File: src/rtl/pdp8_pkg.sv
// pdp8_pkg
// Shared PDP-8 core definitions: memory port widths plus the state and
// owner encodings used by the main-memory arbiter.
package pdp8_pkg;

  localparam int ADDR_WIDTH = 12;
  localparam int DATA_WIDTH = 12;

  // Arbiter sequencing states; one memory access in flight at a time.
  typedef enum logic [2:0] {
    IDLE     = 3'd0,
    RD_ISSUE = 3'd1,
    RD_CAPT  = 3'd2,
    WR_ISSUE = 3'd3,
    DONE     = 3'd4
  } mem_arb_state_t;

  // Which requester owns the access currently in flight.
  typedef enum logic [0:0] {
    OWN_IFU  = 1'b0,
    OWN_EXEC = 1'b1
  } mem_owner_t;

endpackage

File: src/rtl/mem_arbiter.sv
// mem_arbiter
// Shares the single main-memory port between the IFU (instruction reads)
// and the EXEC unit (operand reads and writes). One access is serialized at
// a time; EXEC has fixed priority over IFU, but after STARVE_LIMIT
// consecutive EXEC grants with an IFU request waiting, IFU is forced to win.
//
// Ports:
//   clk, reset              : rising-edge clock, synchronous active-high reset
//   ifu_rd_req/addr         : IFU read request (level) and address
//   ifu_rd_data/done        : IFU read data (held) and one-cycle done pulse
//   exec_rd_req/wr_req      : EXEC read / write requests (level)
//   exec_addr/wr_data       : EXEC address and write data
//   exec_rd_data/done       : EXEC read data (held) and one-cycle done pulse
//   mem_rd_req/wr_req       : memory read / write strobes
//   mem_addr/wr_data        : memory address and write data
//   mem_rd_data             : memory read data, valid the cycle after mem_rd_req
//   busy                    : high whenever the arbiter is not idle
module mem_arbiter
  import pdp8_pkg::*;
#(
  parameter int STARVE_LIMIT = 4
) (
  input  logic                  clk,
  input  logic                  reset,
  input  logic                  ifu_rd_req,
  input  logic [ADDR_WIDTH-1:0] ifu_rd_addr,
  output logic [DATA_WIDTH-1:0] ifu_rd_data,
  output logic                  ifu_rd_done,
  input  logic                  exec_rd_req,
  input  logic                  exec_wr_req,
  input  logic [ADDR_WIDTH-1:0] exec_addr,
  input  logic [DATA_WIDTH-1:0] exec_wr_data,
  output logic [DATA_WIDTH-1:0] exec_rd_data,
  output logic                  exec_done,
  output logic                  mem_rd_req,
  output logic                  mem_wr_req,
  output logic [ADDR_WIDTH-1:0] mem_addr,
  output logic [DATA_WIDTH-1:0] mem_wr_data,
  input  logic [DATA_WIDTH-1:0] mem_rd_data,
  output logic                  busy
);

  localparam logic [2:0] STREAK_MAX = 3'(STARVE_LIMIT);

  mem_arb_state_t         state_r;
  mem_arb_state_t         next_state_s;
  mem_owner_t             owner_r;
  logic [2:0]             streak_r;

  logic                   exec_any_s;
  logic                   starved_s;
  logic                   grant_valid_s;
  mem_owner_t             grant_owner_s;
  logic                   grant_wr_s;
  logic [ADDR_WIDTH-1:0]  grant_addr_s;
  logic [2:0]             streak_next_s;

  logic [DATA_WIDTH-1:0]  ifu_rd_data_r;
  logic [DATA_WIDTH-1:0]  exec_rd_data_r;
  logic                   ifu_rd_done_r;
  logic                   exec_done_r;
  logic                   mem_rd_req_r;
  logic                   mem_wr_req_r;
  logic [ADDR_WIDTH-1:0]  mem_addr_r;
  logic [DATA_WIDTH-1:0]  mem_wr_data_r;
  logic                   busy_r;

  // Arbitration: pick the winner among pending requests and the next streak.
  always_comb begin
    exec_any_s    = exec_wr_req | exec_rd_req;
    starved_s     = (streak_r == STREAK_MAX);
    grant_valid_s = exec_any_s | ifu_rd_req;

    // IFU wins when EXEC is silent or when IFU has been starved long enough.
    if (ifu_rd_req && (!exec_any_s || starved_s)) begin
      grant_owner_s = OWN_IFU;
      grant_wr_s    = 1'b0;
      grant_addr_s  = ifu_rd_addr;
    end else begin
      grant_owner_s = OWN_EXEC;
      // A simultaneous write and read is served write-first; the read stays pending.
      grant_wr_s    = exec_wr_req;
      grant_addr_s  = exec_addr;
    end

    // The streak only counts EXEC wins that actually held off a waiting IFU.
    if (!grant_valid_s) begin
      streak_next_s = streak_r;
    end else if (grant_owner_s == OWN_IFU) begin
      streak_next_s = 3'd0;
    end else if (ifu_rd_req) begin
      if (starved_s) begin
        streak_next_s = streak_r;
      end else begin
        streak_next_s = streak_r + 3'd1;
      end
    end else begin
      streak_next_s = 3'd0;
    end
  end

  // State register.
  always_ff @(posedge clk) begin
    if (reset) begin
      state_r <= IDLE;
    end else begin
      state_r <= next_state_s;
    end
  end

  // Next-state logic; requests are only looked at in IDLE.
  always_comb begin
    next_state_s = state_r;
    case (state_r)
      IDLE: begin
        if (grant_valid_s) begin
          if (grant_wr_s) begin
            next_state_s = WR_ISSUE;
          end else begin
            next_state_s = RD_ISSUE;
          end
        end else begin
          next_state_s = IDLE;
        end
      end
      RD_ISSUE: next_state_s = RD_CAPT;
      RD_CAPT:  next_state_s = DONE;
      WR_ISSUE: next_state_s = DONE;
      DONE:     next_state_s = IDLE;
      default:  next_state_s = IDLE;
    endcase
  end

  // Grant latch, streak counter and read-data capture.
  always_ff @(posedge clk) begin
    if (reset) begin
      owner_r        <= OWN_IFU;
      streak_r       <= 3'd0;
      mem_addr_r     <= '0;
      mem_wr_data_r  <= '0;
      ifu_rd_data_r  <= '0;
      exec_rd_data_r <= '0;
    end else begin
      if ((state_r == IDLE) && grant_valid_s) begin
        owner_r    <= grant_owner_s;
        streak_r   <= streak_next_s;
        mem_addr_r <= grant_addr_s;
        if (grant_wr_s) begin
          mem_wr_data_r <= exec_wr_data;
        end
      end
      // Only the owner's data register is touched.
      if (state_r == RD_CAPT) begin
        if (owner_r == OWN_IFU) begin
          ifu_rd_data_r <= mem_rd_data;
        end else begin
          exec_rd_data_r <= mem_rd_data;
        end
      end
    end
  end

  // Strobes, done pulses and busy are registered from the next state so
  // they line up exactly with the state they describe.
  always_ff @(posedge clk) begin
    if (reset) begin
      mem_rd_req_r  <= 1'b0;
      mem_wr_req_r  <= 1'b0;
      ifu_rd_done_r <= 1'b0;
      exec_done_r   <= 1'b0;
      busy_r        <= 1'b0;
    end else begin
      mem_rd_req_r  <= (next_state_s == RD_ISSUE);
      mem_wr_req_r  <= (next_state_s == WR_ISSUE);
      ifu_rd_done_r <= (next_state_s == DONE) && (owner_r == OWN_IFU);
      exec_done_r   <= (next_state_s == DONE) && (owner_r == OWN_EXEC);
      busy_r        <= (next_state_s != IDLE);
    end
  end

  assign ifu_rd_data  = ifu_rd_data_r;
  assign ifu_rd_done  = ifu_rd_done_r;
  assign exec_rd_data = exec_rd_data_r;
  assign exec_done    = exec_done_r;
  assign mem_rd_req   = mem_rd_req_r;
  assign mem_wr_req   = mem_wr_req_r;
  assign mem_addr     = mem_addr_r;
  assign mem_wr_data  = mem_wr_data_r;
  assign busy         = busy_r;

endmodule

File: config.mk
export PLATFORM = asap7
export DESIGN_NAME = mem_arbiter
export DESIGN_NICKNAME = d
export VERILOG_FILES = /design/src/rtl/pdp8_pkg.sv /design/src/rtl/mem_arbiter.sv
export SDC_FILE = /design/constraint.sdc
export NUM_CORES = 1
export LEC_CHECK = 0
export BUFFER_PORTS_ARGS = -buffer_cell BUFx2_ASAP7_75t_R
export CAP_MARGIN = 25
export CORE_MARGIN = 1
export CORE_UTILIZATION = 33
export CORNER = TC
export CTS_CLUSTER_DIAMETER = 20
export DETAILED_ROUTE_END_ITERATION = 8
export SETUP_SLACK_MARGIN = 20.0
export SLEW_MARGIN = 20
export SYNTH_ARGS = -nofsm -noshare
export SYNTH_HDL_FRONTEND = slang
export SYNTH_SLANG_ARGS = --single-unit
File: constraint.sdc
# times in ps, capacitances in fF
create_clock -name clk -period 220 [get_ports clk]
set_input_delay 44 -clock clk [delete_from_list [all_inputs] [get_ports clk]]
set_output_delay 44 -clock clk [all_outputs]
set_load 0.5 [all_outputs]
==> results.md, run 1 <==
- After detailed routing, the average wire length per cell comes to 1.77 um.
- After synthesis the netlist holds a flip-flop and latch count of 60.
- The number of design-rule violations left by the first detailed-router iteration is 55.
- The checks that failed: setup timing.
- Of all flip-flops after synthesis, the portion carrying an async set or reset was 0%.
- The areal power density over the cells is about 17000 nW/um^2.
- The clock tree synthesis step divided the H-tree into 3 levels.
- The post-synthesis average cell area is roughly 0.13 sq um.
- The endpoint identified for the worst register-to-register timing path is ifu_rd_data[9].
- After synthesis, the cell types taking the most area are DFFHQNx1_ASAP7_75t_R, OA211x2_ASAP7_75t_R, INVx1_ASAP7_75t_R.
- The reported max-cap violation count is 0.
- The startpoint type of the worst setup path is a flop.
- After synthesis, flip-flops and latches occupy about 46% of the total area.
- The cell type contributing the most total cell area after synthesis is DFFHQNx1_ASAP7_75t_R.
- The total count of hold-check failures in the final report is 0.
- Setup violations remaining at the end of the flow were counted as 5.
- The buffer cell driving the clock tree root is BUFx4_ASAP7_75t_R.
- The all-layer global routing usage is 6.71%.
- For this run, the number of Yosys warnings is 1.
- Of the cells placed in the final design, the portion with a size suffix greater than 1 is between 50% and 60%.
- Setup slack on the worst reg-to-reg path comes out at -3 ps.
- The floorplan has 39 rows.
- The maximum frequency from static timing analysis is 4480 MHz.
- The total of buffers placed on input and output ports is 105.
- In this run the worst setup path begins at state_r[2].
- The count of antenna-violating nets left after detailed routing is 0.
- The die covers ~160 sq um.
- The detailed placement HPWL is 589 um.
- The critical path class is flop to flop.
- The worst reg2reg path depth is 6.
- In the routed design, unresolved DRC markers number 0.
- Summed over its instances, the top area cell type makes up 46.2% of the synthesized netlist area.
- The number of fill cells is slightly below 600.
- The endpoint kind of the worst setup timing path is a flop.
- Cells fill 46.8% of the core in the end.
- The detailed router placed 3074 vias in this run.
- The power consumption is 886 uW.
- TritonCTS built the clock tree.
- The worst slew margin relative to its limit is 76.5%.
- After technology mapping, the gate count stands at between 200 and 300.
- The most common cell in the synthesized netlist is INVx1_ASAP7_75t_R.
- No sink is reached through more buffers than the 2 on the longest clock path.
- Clock tree synthesis inserted a total of 9 buffers.
- The part of the cycle the worst path needs is 101%.
- The synthesized net count is 345.
- The critical path depth in cells is 6.
- The number of instances on the worst hold path is 2.
- Together, buffers and inverters on the worst path number 3.
- The count of pins on the block boundary is 106.
- From synthesis to final layout, the design area changed by 38.5%.
- The final setup skew is 3.75 ps.
- The number of pins with negative max-slew slack in the final report is 0.
- The net count of the finished layout is 480.
- The data required time at the worst endpoint is 268 ps.
- The netlist area before placement is roughly 38 sq um.
- The clock reaches the later pin of the worst-skew pair after 60 ps.
- After clock tree synthesis, the clock-pin slew on the worst setup and hold paths is 21 ps.
- Data arrives at the worst endpoint at 272 ps.
- The maximum number of pins on one net before global-route repair is 25.
- The commonest cells after synthesis are INVx1_ASAP7_75t_R, DFFHQNx1_ASAP7_75t_R, OA211x2_ASAP7_75t_R.
- The flow ran to the end, but the final reports show violations.
- The peak fanout along the critical path is 24.
- The die width is 12.7 um.
- The first global-routing pass estimated about 1400 um of wire.
- The worst-case setup margin in the final layout is -3.13 ps.
- In this run the vertical extent of the chip is 12.7 um.
- On the worst path, the slowest cell contributes a delay of 56 ps.
- The master of the slowest instance on the critical path is DFFHQNx1_ASAP7_75t_R.
- In the synthesized netlist the dominant register cell turns out to be DFFHQNx1_ASAP7_75t_R.
- The total grt overflow is 0.
- The critical path goes through BUFx3 -> INVx2 -> OR4x1 -> BUFx10 -> NAND2x1 -> OA211x2.
- The sequential cells in the finished layout cover a total of 17.5 sq um.
- The sum of negative setup slack is -6.84 ps.
- The leakage power total is 0.0497 uW.
- The netlist uses 24 different library cells.
- The via count of the first global-routing pass is ~3000.
- Across the VDD grid, the largest voltage drop is between 0.006 and 0.007 V.
- The routability-driven placement congestion ratio is a little over 0.5.
- Setup repair after global routing could not meet its margin everywhere.
- The region available for standard cell placement spans roughly 110 sq um.
- Before CTS, the worst setup slack after placement is -6.26 ps.
- In the final layout, the multi-input gates occupy about 16 sq um.
- The repair_antennas step left the layout with diodes totalling 0.
- The critical path ends at ifu_rd_data[9].
- The kind of cell with the highest combined delay along the critical path is buffers and inverters.
- Using the TritonRoute via totals, the vias-per-cell ratio works out to ~6.
- The slew at the pin closest to its max-slew limit is 75.2 ps.
- The worst hold path begins at exec_wr_data[4].
- The worst flop-to-flop path startpoint is state_r[2].
- The clock sink count is 60.
- The starting density of the core is 33.8%.
- The post-layout minimum cycle time is 223 ps.
- The total length of routed wires is 902 um.
- The path class of the tightest hold or removal check is input pin to flop.
- The first-pass iteration count of the detailed router is 4.
[state kept, by name (all words and copies together), names as in the netlist, 3 cells and up]
signal / flops
mem_addr: 12
mem_wr_data: 12
state_r: 3
ifu_rd_data: 12
exec_rd_data: 12
streak_r: 3
[cell families (layout without fill, tap and decap cells)]
kind of cell    count (synthesis)  count (layout)  share of synthesized area [%]
xor+xnor                        1               1                          0.424
simple gates                   59              60                           14.3
buf+inv                        88             225                           12.9
flops                          60              60                           46.2
compound gates                 84              86                           26.2
[power breakdown]
| part | leakage, uW | internal [uW] | total (uW) | switching, uW |
|---|---|---|---|---|
| Sequential | 0.0134 | 370 | 384 | 14.0 |
| Clock | 0.00272 | 172 | 291 | 119 |
| Combinational | 0.0335 | 123 | 211 | 87.7 |
[cell usage in the layout, fill, tap and decap left out, types with 3 or more instances in the layout]
cell and instances:
BUFx3_ASAP7_75t_R 32, AND2x2_ASAP7_75t_R 16, AO221x1_ASAP7_75t_R 9, DFFHQNx1_ASAP7_75t_R 60
AO221x2_ASAP7_75t_R 3, INVx1_ASAP7_75t_R 61, NAND2x2_ASAP7_75t_R 4, AND3x1_ASAP7_75t_R 4
AO21x1_ASAP7_75t_R 14, BUFx2_ASAP7_75t_R 103, INVx2_ASAP7_75t_R 4, BUFx6f_ASAP7_75t_R 8
AND5x1_ASAP7_75t_R 3, BUFx4_ASAP7_75t_R 9, OA211x2_ASAP7_75t_R 52, BUFx4f_ASAP7_75t_R 4
NAND2x1_ASAP7_75t_R 27
[final cells by class]
type / instances / area share (%)
Clock buffer: 15 / 3.87
Clock inverter: 1 / 0.139
Inverter: 65 / 5.53
Multi-Input combinational cell: 147 / 30.5
Sequential cell: 60 / 33.4
Tap cell: 78 / 4.34
Timing Repair Buffer: 144 / 22.3
[worst min-delay path by stage]
stage | slack [ps] | to
finish | 14 | mem_wr_data[4]
global route | 9 | mem_wr_data[8]
detailed placement | 65 | ifu_rd_done
CTS | 11 | mem_wr_data[2]
global placement | 65 | ifu_rd_done
floorplan | 62 | ifu_rd_done
[layer usage]
layer / routed length (um) / up-vias / track usage [%]
M6: 0 / 0 / 0
M5: 44 / 0 / 2.82
M1: - / 1259 / -
M4: 100 / 58 / 3.54
M7: 0 / - / 0
M2: 359 / 1559 / 14.8
M3: 398 / 198 / 12.1
[repair_timing]
item	in CTS	in global routing
setup buffers	6	9
pin swaps	22	7
endpoints found under the hold margin	0	0
endpoints found under the setup margin	52	63
hold buffers	0	0
gates cloned	5	1
gates resized for setup	10	5
[worst reg2reg max path, stage delays in order, from the launching register on]
cell and delay, ps:
DFFHQNx1_ASAP7_75t_R 56, BUFx3_ASAP7_75t_R 22, INVx2_ASAP7_75t_R 7, OR4x1_ASAP7_75t_R 41, BUFx10_ASAP7_75t_R 31, NAND2x1_ASAP7_75t_R 26, OA211x2_ASAP7_75t_R 28
[stage by stage]
step | hold slack [ps] | cells | cell area [sq um]
after floorplan | 61.9 | 292 | 38.3
after global placement | 65.4 | 473 | 48.0
after detailed placement | 65.4 | 473 | 48.0
after CTS | 11.3 | 500 | 51.4
after global routing | 8.69 | 510 | 52.4
final | 13.5 | 510 | 52.4
No activity file was read; power rests on OpenSTA's default activity.
==> run 2, diff against run 1 <==
SKIP_LAST_GASP = 1   (was not set)
==> run 2 against run 1 <==
Against the previous run: the flow now finishes without violations; design area decreased by 0.11%; global-route usage unchanged; utilization is 0.052 points lower; die area unchanged; critical path depth unchanged; setup slack improved by 3.5 ps; largest cell class unchanged.
==> results.md, run 2 (synthesis results as in run 1) <==
- The post-place instance area is 48.0 sq um (unchanged).
- The worst-case setup margin in the final layout is 0.397 ps (+3.52 ps).
- The die outline height is 12.7 um (unchanged).
- The global-route wire length before repair is 1390 um (unchanged).
- The worst slew margin relative to its limit is 76.5% (about the same).
- The maximum number of buffers from clock root to sink is 2 (unchanged).
- The slack of the worst reg-to-reg path came to 0.4 ps (+4 ps).
- The cell sitting at the root of the clock tree is a BUFx4_ASAP7_75t_R.
- The worst reg2reg path depth is 6 (unchanged).
- The floorplan core area came to 112 sq um (unchanged).
- The via density per instance is 6.04 (+0.26%).
- The worst-case vdd ir drop was 0.00654 V (about the same).
- In this run the worst hold path is classified as input pin to flop.
- The part of the cycle the worst path needs was 99.8% (-1.6 points).
- The slew at the pin closest to its max-slew limit is 75.1 ps (-0.153 ps).
- The layout cell share with drive strength beyond 1 came to 57.6% (-0.23 points).
- The startpoint type of the worst setup path is a flop.
- The die width was 12.7 um (unchanged).
- The final non-filler cell area is 52.4 sq um (-0.11%).
- The detailed placement HPWL is 589 um (unchanged).
- The data required time at the worst endpoint was 268 ps (about the same).
- The post-layout minimum cycle time is 220 ps (-3.52 ps).
- Leaving out fill and tap cells, the most frequent cell in the layout is BUFx2_ASAP7_75t_R.
- The maximum number of pins on one net before global-route repair is 25 (unchanged).
- The sequential standard cell area is 17.5 sq um (unchanged).
- The antenna diode count is 0 (unchanged).
- The clock tree from TritonCTS is done.
- The worst hold endpoint is mem_wr_data[4].
- The areal power density over the cells was 16900 nW/um^2 (about the same).
- The leakage power total came to 0.0496 uW (-0.14%).
- The setup path with the least slack is of type flop to flop.
- The clock network latency to the later pin of the worst-skew pair is 60 ps (about the same).
- The endpoint kind of the worst setup timing path is a flop.
- The core occupancy in the finished layout is 46.8% (-0.052 points).
- The total grt overflow was 0 (unchanged).
- The count of pins on the block boundary came to 106 (unchanged).
- The reported max-cap violation count is 0 (unchanged).
- The maximum frequency from static timing analysis came to 4550 MHz (+1.6%).
- The clock sink count is 60 (unchanged).
- The all-layer global routing usage is 6.71% (unchanged).
- The number of standard-cell rows in the floorplan is 39 (unchanged).
- The worst slack at placement is -6.26 ps (unchanged).
- The number of pins with negative max-slew slack in the final report was 0 (unchanged).
- The worst hold path begins at exec_wr_data[4].
- The number of instances on the worst hold path is 2 (unchanged).
- The growth of design area from synthesis to finish is 38.4%.
- The total count of hold-check failures in the final report is 0 (unchanged).
- The master of the slowest instance on the critical path is DFFHQNx1_ASAP7_75t_R.
- The number of design-rule violations left by the first detailed-router iteration was 76 (+38%).
- The final setup skew was 3.55 ps (-0.195 ps).
- The starting density of the core is 33.8% (unchanged).
- The multi-input logic area is 15.9 sq um (-0.36%).
- The flow ran to the end, and the final reports show no timing, DRC or antenna violations.
- The detailed-route DRC error count was 0 (unchanged).
- The total die area was 162 sq um (unchanged).
- The wire length per cell came to 1.77 um (+0.11%).
- The first-pass iteration count of the detailed router is 4 (unchanged).
- The number of fill cells is 580 (+0.52%).
- The number of nets in the final layout is 480 (unchanged).
- The via count is 3082 (+0.26%).
- The count of antenna-violating nets left after detailed routing is 0 (unchanged).
- The sum of negative setup slack is 0 ps (+6.84 ps).
- The number of buffers inserted during clock tree synthesis is 9 (unchanged).
- The worst flop-to-flop path startpoint is state_r[2].
- The endpoint of the most critical register-to-register path is ifu_rd_data[9].
- The count of final setup violators is 0 (-5).
- The total of buffers placed on input and output ports is 105 (unchanged).
- The routability-driven placement congestion ratio came to 0.512 (unchanged).
- The peak fanout along the critical path is 24 (unchanged).
- Setup repair after global routing could not meet its margin everywhere.
- The via count of the first global-routing pass came to 2979 (unchanged).
- The clock transition time at the flip-flop clock pins of the worst setup and hold paths is 21 ps (about the same).
- The maximum level of the CTS H-tree was 3 (unchanged).
- The library cells used most frequently in the layout, excluding fill and tap cells, are BUFx2_ASAP7_75t_R, INVx1_ASAP7_75t_R, DFFHQNx1_ASAP7_75t_R.
- The maximum cell stage delay along the critical path was 56 ps (about the same).
- The total length of routed wires is 903 um (+0.11%).
- The signal on the critical path passes through BUFx3 -> INVx2 -> OR4x1 -> BUFx10 -> NAND2x1 -> OA211x2.
- The data arrival time of the critical path is 268 ps (-4 ps).
==> run 2: changes by cell type in the layout (fill, tap and decap cells not counted) <==
cell,change
NAND2x1_ASAP7_75t_R,+1
NAND2x2_ASAP7_75t_R,-1
==> run 2: through the flow <==
step	total power [uW]	hold WS, ps	cells
2_1_floorplan	528	61.9	292
3_3_place_gp	591	65.4	473
3_5_place_dp	591	65.4	473
4_1_cts	883	11.3	500
5_1_grt	913	8.69	510
6_report	885	13.5	510
==> run 2: per-layer routing <==
metal | wire, um | vias up | track usage (%)
M7 | 0 | - | 0
M3 | 397 | 208 | 12.1
M5 | 45 | 0 | 2.82
M1 | - | 1259 | -
M4 | 104 | 59 | 3.54
M2 | 355 | 1556 | 14.8
M6 | 0 | 0 | 0
==> run 2: cell type report <==
type | count | area share [%]
Tap cell | 78 | 4.34
Inverter | 65 | 5.54
Clock inverter | 1 | 0.139
Timing Repair Buffer | 144 | 22.3
Sequential cell | 60 | 33.4
Multi-Input combinational cell | 147 | 30.4
Clock buffer | 15 | 3.87
==> run 2: how the worst max path moves through the flow <==
stage / start / slack [ps] / cells past startpoint / to
after global placement: ifu_rd_req / -3 / 6 / streak_r[0]
after global routing: state_r[2] / -5 / 6 / ifu_rd_data[6]
final: state_r[2] / 0.4 / 6 / ifu_rd_data[9]
after CTS: state_r[2] / 2 / 6 / exec_rd_data[3]
after floorplan: state_r[1] / -3 / 6 / mem_addr[10]
after detailed placement: ifu_rd_req / -6 / 6 / streak_r[0]
==> run 2: power by group <==
part | internal, uW | switching, uW | total [uW] | leakage [uW]
sequential | 370 | 13.8 | 384 | 0.0134
combinational | 123 | 87.6 | 210 | 0.0335
clock | 172 | 119 | 291 | 0.00272
==> run 2: what timing repair did <==
| action | CTS | global route |
|---|---|---|
| setup buffers | 6 | 9 |
| hold buffers | 0 | 0 |
| cloned | 5 | 1 |
| pin swaps | 22 | 7 |
| gates resized for setup | 10 | 4 |
| endpoints found under the setup margin | 52 | 63 |
==> run 2: worst max-delay path, delay by kind of cell, from the launching register on <==
kind                   cells  cell delay, ps
AO/OA/AOI/OAI              1              27
buffers and inverters      3              60
flip-flops                 1              56
AND/OR/NAND/NOR            2              57
==> run 3, diff against run 2 <==
CORE_ASPECT_RATIO = 1.75   (was not set)
SETUP_SLACK_MARGIN = not set   (was 20.0)
==> run 3 against run 2 <==
Against the previous run: the run now ends with setup timing unresolved; clock power shrank 22%; cell count grew 3.5%; clock-buffer cell count shrank 1; flip-flop and latch count is the same; clock skew shrank 0.16 ps; sequential share of layout area grew 0.36 points; critical endpoint is now exec_rd_data[2]; largest cell class unchanged; largest power group unchanged.
==> results.md, run 3 (synthesis results as in run 1) <==
- The clock network latency to the later pin of the worst-skew pair is 61 ps (about the same).
- The via count came to 3129 (+1.5%).
- The all-layer global routing usage is 6.47% (-0.24 points).
- The peak fanout along the critical path came to 6 (-75%).
- The wire length per cell came to 1.75 um (-1.2%).
- The maximum frequency from static timing analysis is 4540 MHz (-0.35%).
- The number of standard-cell rows in the floorplan came to 52 (+33%).
- The worst hold-check path type is input pin to flop.
- The path with the worst hold slack has its endpoint at mem_wr_data[3].
- The die width is 10.1 um (-21%).
- Compared with the post-synthesis result, the final layout area differs by 36.9%.
- The number of buffers inserted during clock tree synthesis is 9 (unchanged).
- The detailed placement HPWL came to 636 um (+8.0%).
- STA classifies the critical path endpoint as a flop.
- The total of buffers placed on input and output ports is 105 (unchanged).
- The post-layout minimum cycle time is 220 ps (+0.771 ps).
- The floorplan core area is 113 sq um (+0.85%).
- The maximum cell stage delay along the critical path is 56 ps (about the same).
- The internal power summed over all cells is 602 uW (-9.4%).
- The count of antenna-violating nets left after detailed routing is 0 (unchanged).
- The total count of hold-check failures in the final report is 0 (unchanged).
- The slew at the pin closest to its max-slew limit came to 86.9 ps (+11.8 ps).
- The worst-case setup margin in the final layout came to -0.374 ps (-0.771 ps).
- Setup repair after global routing could not meet its margin everywhere.
- The critical path is of the flop to flop type.
- The endpoint of the most critical register-to-register path is exec_rd_data[2].
- The net switching power figure is 212 uW (-3.4%).
- The clock sink count came to 60 (unchanged).
- The sum of negative setup slack is -0.455 ps (-0.455 ps).
- The power consumption is 815 uW (-7.9%).
- The first-pass iteration count of the detailed router is 4 (unchanged).
- The detailed-route DRC error count was 0 (unchanged).
- The areal power density over the cells is 15700 nW/um^2 (-6.9%).
- The amount of wire on M3 after detailed routing is 496 um (+25%).
- The worst slew margin relative to its limit came to 72.9% (-3.7 points).
- The data arrival time of the critical path is 269 ps (about the same).
- In this run the most critical hold path is launched from exec_wr_data[3].
- The leakage power total is 0.0472 uW (-4.9%).
- The portion of total power attributed to the clock network is 28.0% (-4.8 points).
- The via density per instance was 5.93 (-1.9%).
- The worst slack at placement is -10.2 ps (-3.92 ps).
- The run finished, with violations left.
- The net switching share of the total power came to 26.1% (+1.2 points).
- The global-route wire length before repair is 1330 um (-4.4%).
- The clock transition time at the flip-flop clock pins of the worst setup and hold paths came to 20 ps (about the same).
- The final reports fail on setup timing.
- The number of pins with negative max-slew slack in the final report was 0 (unchanged).
- The data required time at the worst endpoint is 269 ps (about the same).
- The combinational cell fraction of total power is 24.8% (+1.0 points).
- The die outline height is 16.2 um (+27%).
- The worst reg2reg path depth is 6 (unchanged).
- The startpoint type of the worst setup path is a flop.
- The total die area is 163 sq um (+1.0%).
- The via count of the first global-routing pass was 3074 (+3.2%).
- The worst flop-to-flop path startpoint is state_r[2].
- Leaving out fill and tap cells, the most frequent cell in the layout is BUFx2_ASAP7_75t_R.
- The number of instances on the worst hold path came to 2 (unchanged).
- The tree is rooted in a BUFx4_ASAP7_75t_R.
- The final setup skew is 3.39 ps (-0.164 ps).
- The maximum number of pins on one net before global-route repair is 25 (unchanged).
- The routability-driven placement congestion ratio came to 0.510 (-0.39%).
- The library cells used most frequently in the layout, excluding fill and tap cells, are BUFx2_ASAP7_75t_R, INVx1_ASAP7_75t_R, DFFHQNx1_ASAP7_75t_R.
- The M2 layer wirelength in the final routing is 277 um (-22%).
- The antenna diode count is 0 (unchanged).
- The reported max-cap violation count is 0 (unchanged).
- The total grt overflow came to 0 (unchanged).
- The total length of routed M4 wires was 79 um (-24%).
- The master of the slowest instance on the critical path is DFFHQNx1_ASAP7_75t_R.
- The part of the cycle the worst path needs is 100% (+0.35 points).
- The count of pins on the block boundary was 106 (unchanged).
- TritonCTS built the clock tree.
- The number of design-rule violations left by the first detailed-router iteration came to 77 (+1.3%).
- The starting density of the core is 33.5% (-0.28 points).
- The layout cell share with drive strength beyond 1 came to 56.6% (-1.0 points).
- The count of final setup violators was 2 (+2).
- The sequential group share of total power is 47.2% (+3.8 points).
- The count of hold-fix buffers inserted at cts came to 0 (unchanged).
- The slack of the worst reg-to-reg path was -0.4 ps (about the same).
- The worst-case vdd ir drop is 0.00400 V (-39%).
- Walking the worst path, the cells encountered are BUFx3 -> INVx2 -> OR4x1 -> BUFx10 -> NAND2x1 -> OA211x2.
- The total length of routed wires is 924 um (+2.3%).
- The maximum number of buffers from clock root to sink is 2 (unchanged).
- The maximum level of the CTS H-tree is 3 (unchanged).
- The number of nets in the final layout came to 473 (-1.5%).
-- run 3: layout make-up --
| class | instances | area (sq um) |
|---|---|---|
| fillers | 636 | 61.1 |
| flip-flops and latches | 60 | 17.5 |
| multi-input cells | 147 | 16.0 |
| repair buffers | 137 | 10.8 |
| well taps | 104 | 3.03 |
| inverters | 65 | 2.89 |
| clock buffers | 14 | 1.46 |
| clock inverters | 1 | 0.0729 |
-- run 3: power by group through the flow --
stage	combinational, uW	clock (uW)	sequential [uW]
floorplan	127	0	397
global placement	192	0	397
detailed placement	193	0	397
CTS	194	231	385
global route	213	241	386
finish	202	228	385
-- run 3: worst max path at each step --
| stage | start | end | slack (ps) | cells past startpoint |
|---|---|---|---|---|
| 6_report | state_r[2] | exec_rd_data[2] | -0.4 | 6 |
| 5_1_grt | state_r[2] | exec_rd_data[5] | -5 | 6 |
| 4_1_cts | state_r[2] | exec_rd_data[8] | -0.2 | 6 |
| 3_5_place_dp | state_r[0] | streak_r[2] | -10 | 5 |
| 3_3_place_gp | state_r[0] | streak_r[2] | -6 | 5 |
| 2_1_floorplan | state_r[1] | mem_addr[10] | -3 | 6 |
-- run 3: layer usage --
metal	global-route usage [%]	vias to the layer above	part of all wire, %
M2	10.8	1622	30
M4	2.94	73	8.5
M3	13.8	190	54
M5	4.12	0	7.8
M6	0	0	0
M1	-	1244	-
M7	0	-	0
-- run 3: critical path, delay by kind of cell (launching register included) --
kind / cells / cell delay [ps]
AOI/OAI and AO/OA: 1 / 28
DFF: 1 / 56
and+or+nand+nor: 2 / 61
buffers and inverters: 3 / 63
-- run 3: metrics by stage --
stage                     utilization, %  instances  hold slack, ps  instance area (sq um)
after floorplan                        -        292            61.9                   38.0
after global placement              43.1        499            64.0                   48.6
after detailed placement            43.1        499            64.2                   48.6
after CTS                           44.4        514            11.6                   50.2
after global routing                45.9        528            9.13                   51.8
final                               45.9        528            12.8                   51.8
-- run 3: repair_timing --
action	CTS	global route
setup buffers	0	9
pin swaps	1	6
cloned	0	5
endpoints found under the setup margin	15	29
gates resized for setup	2	7
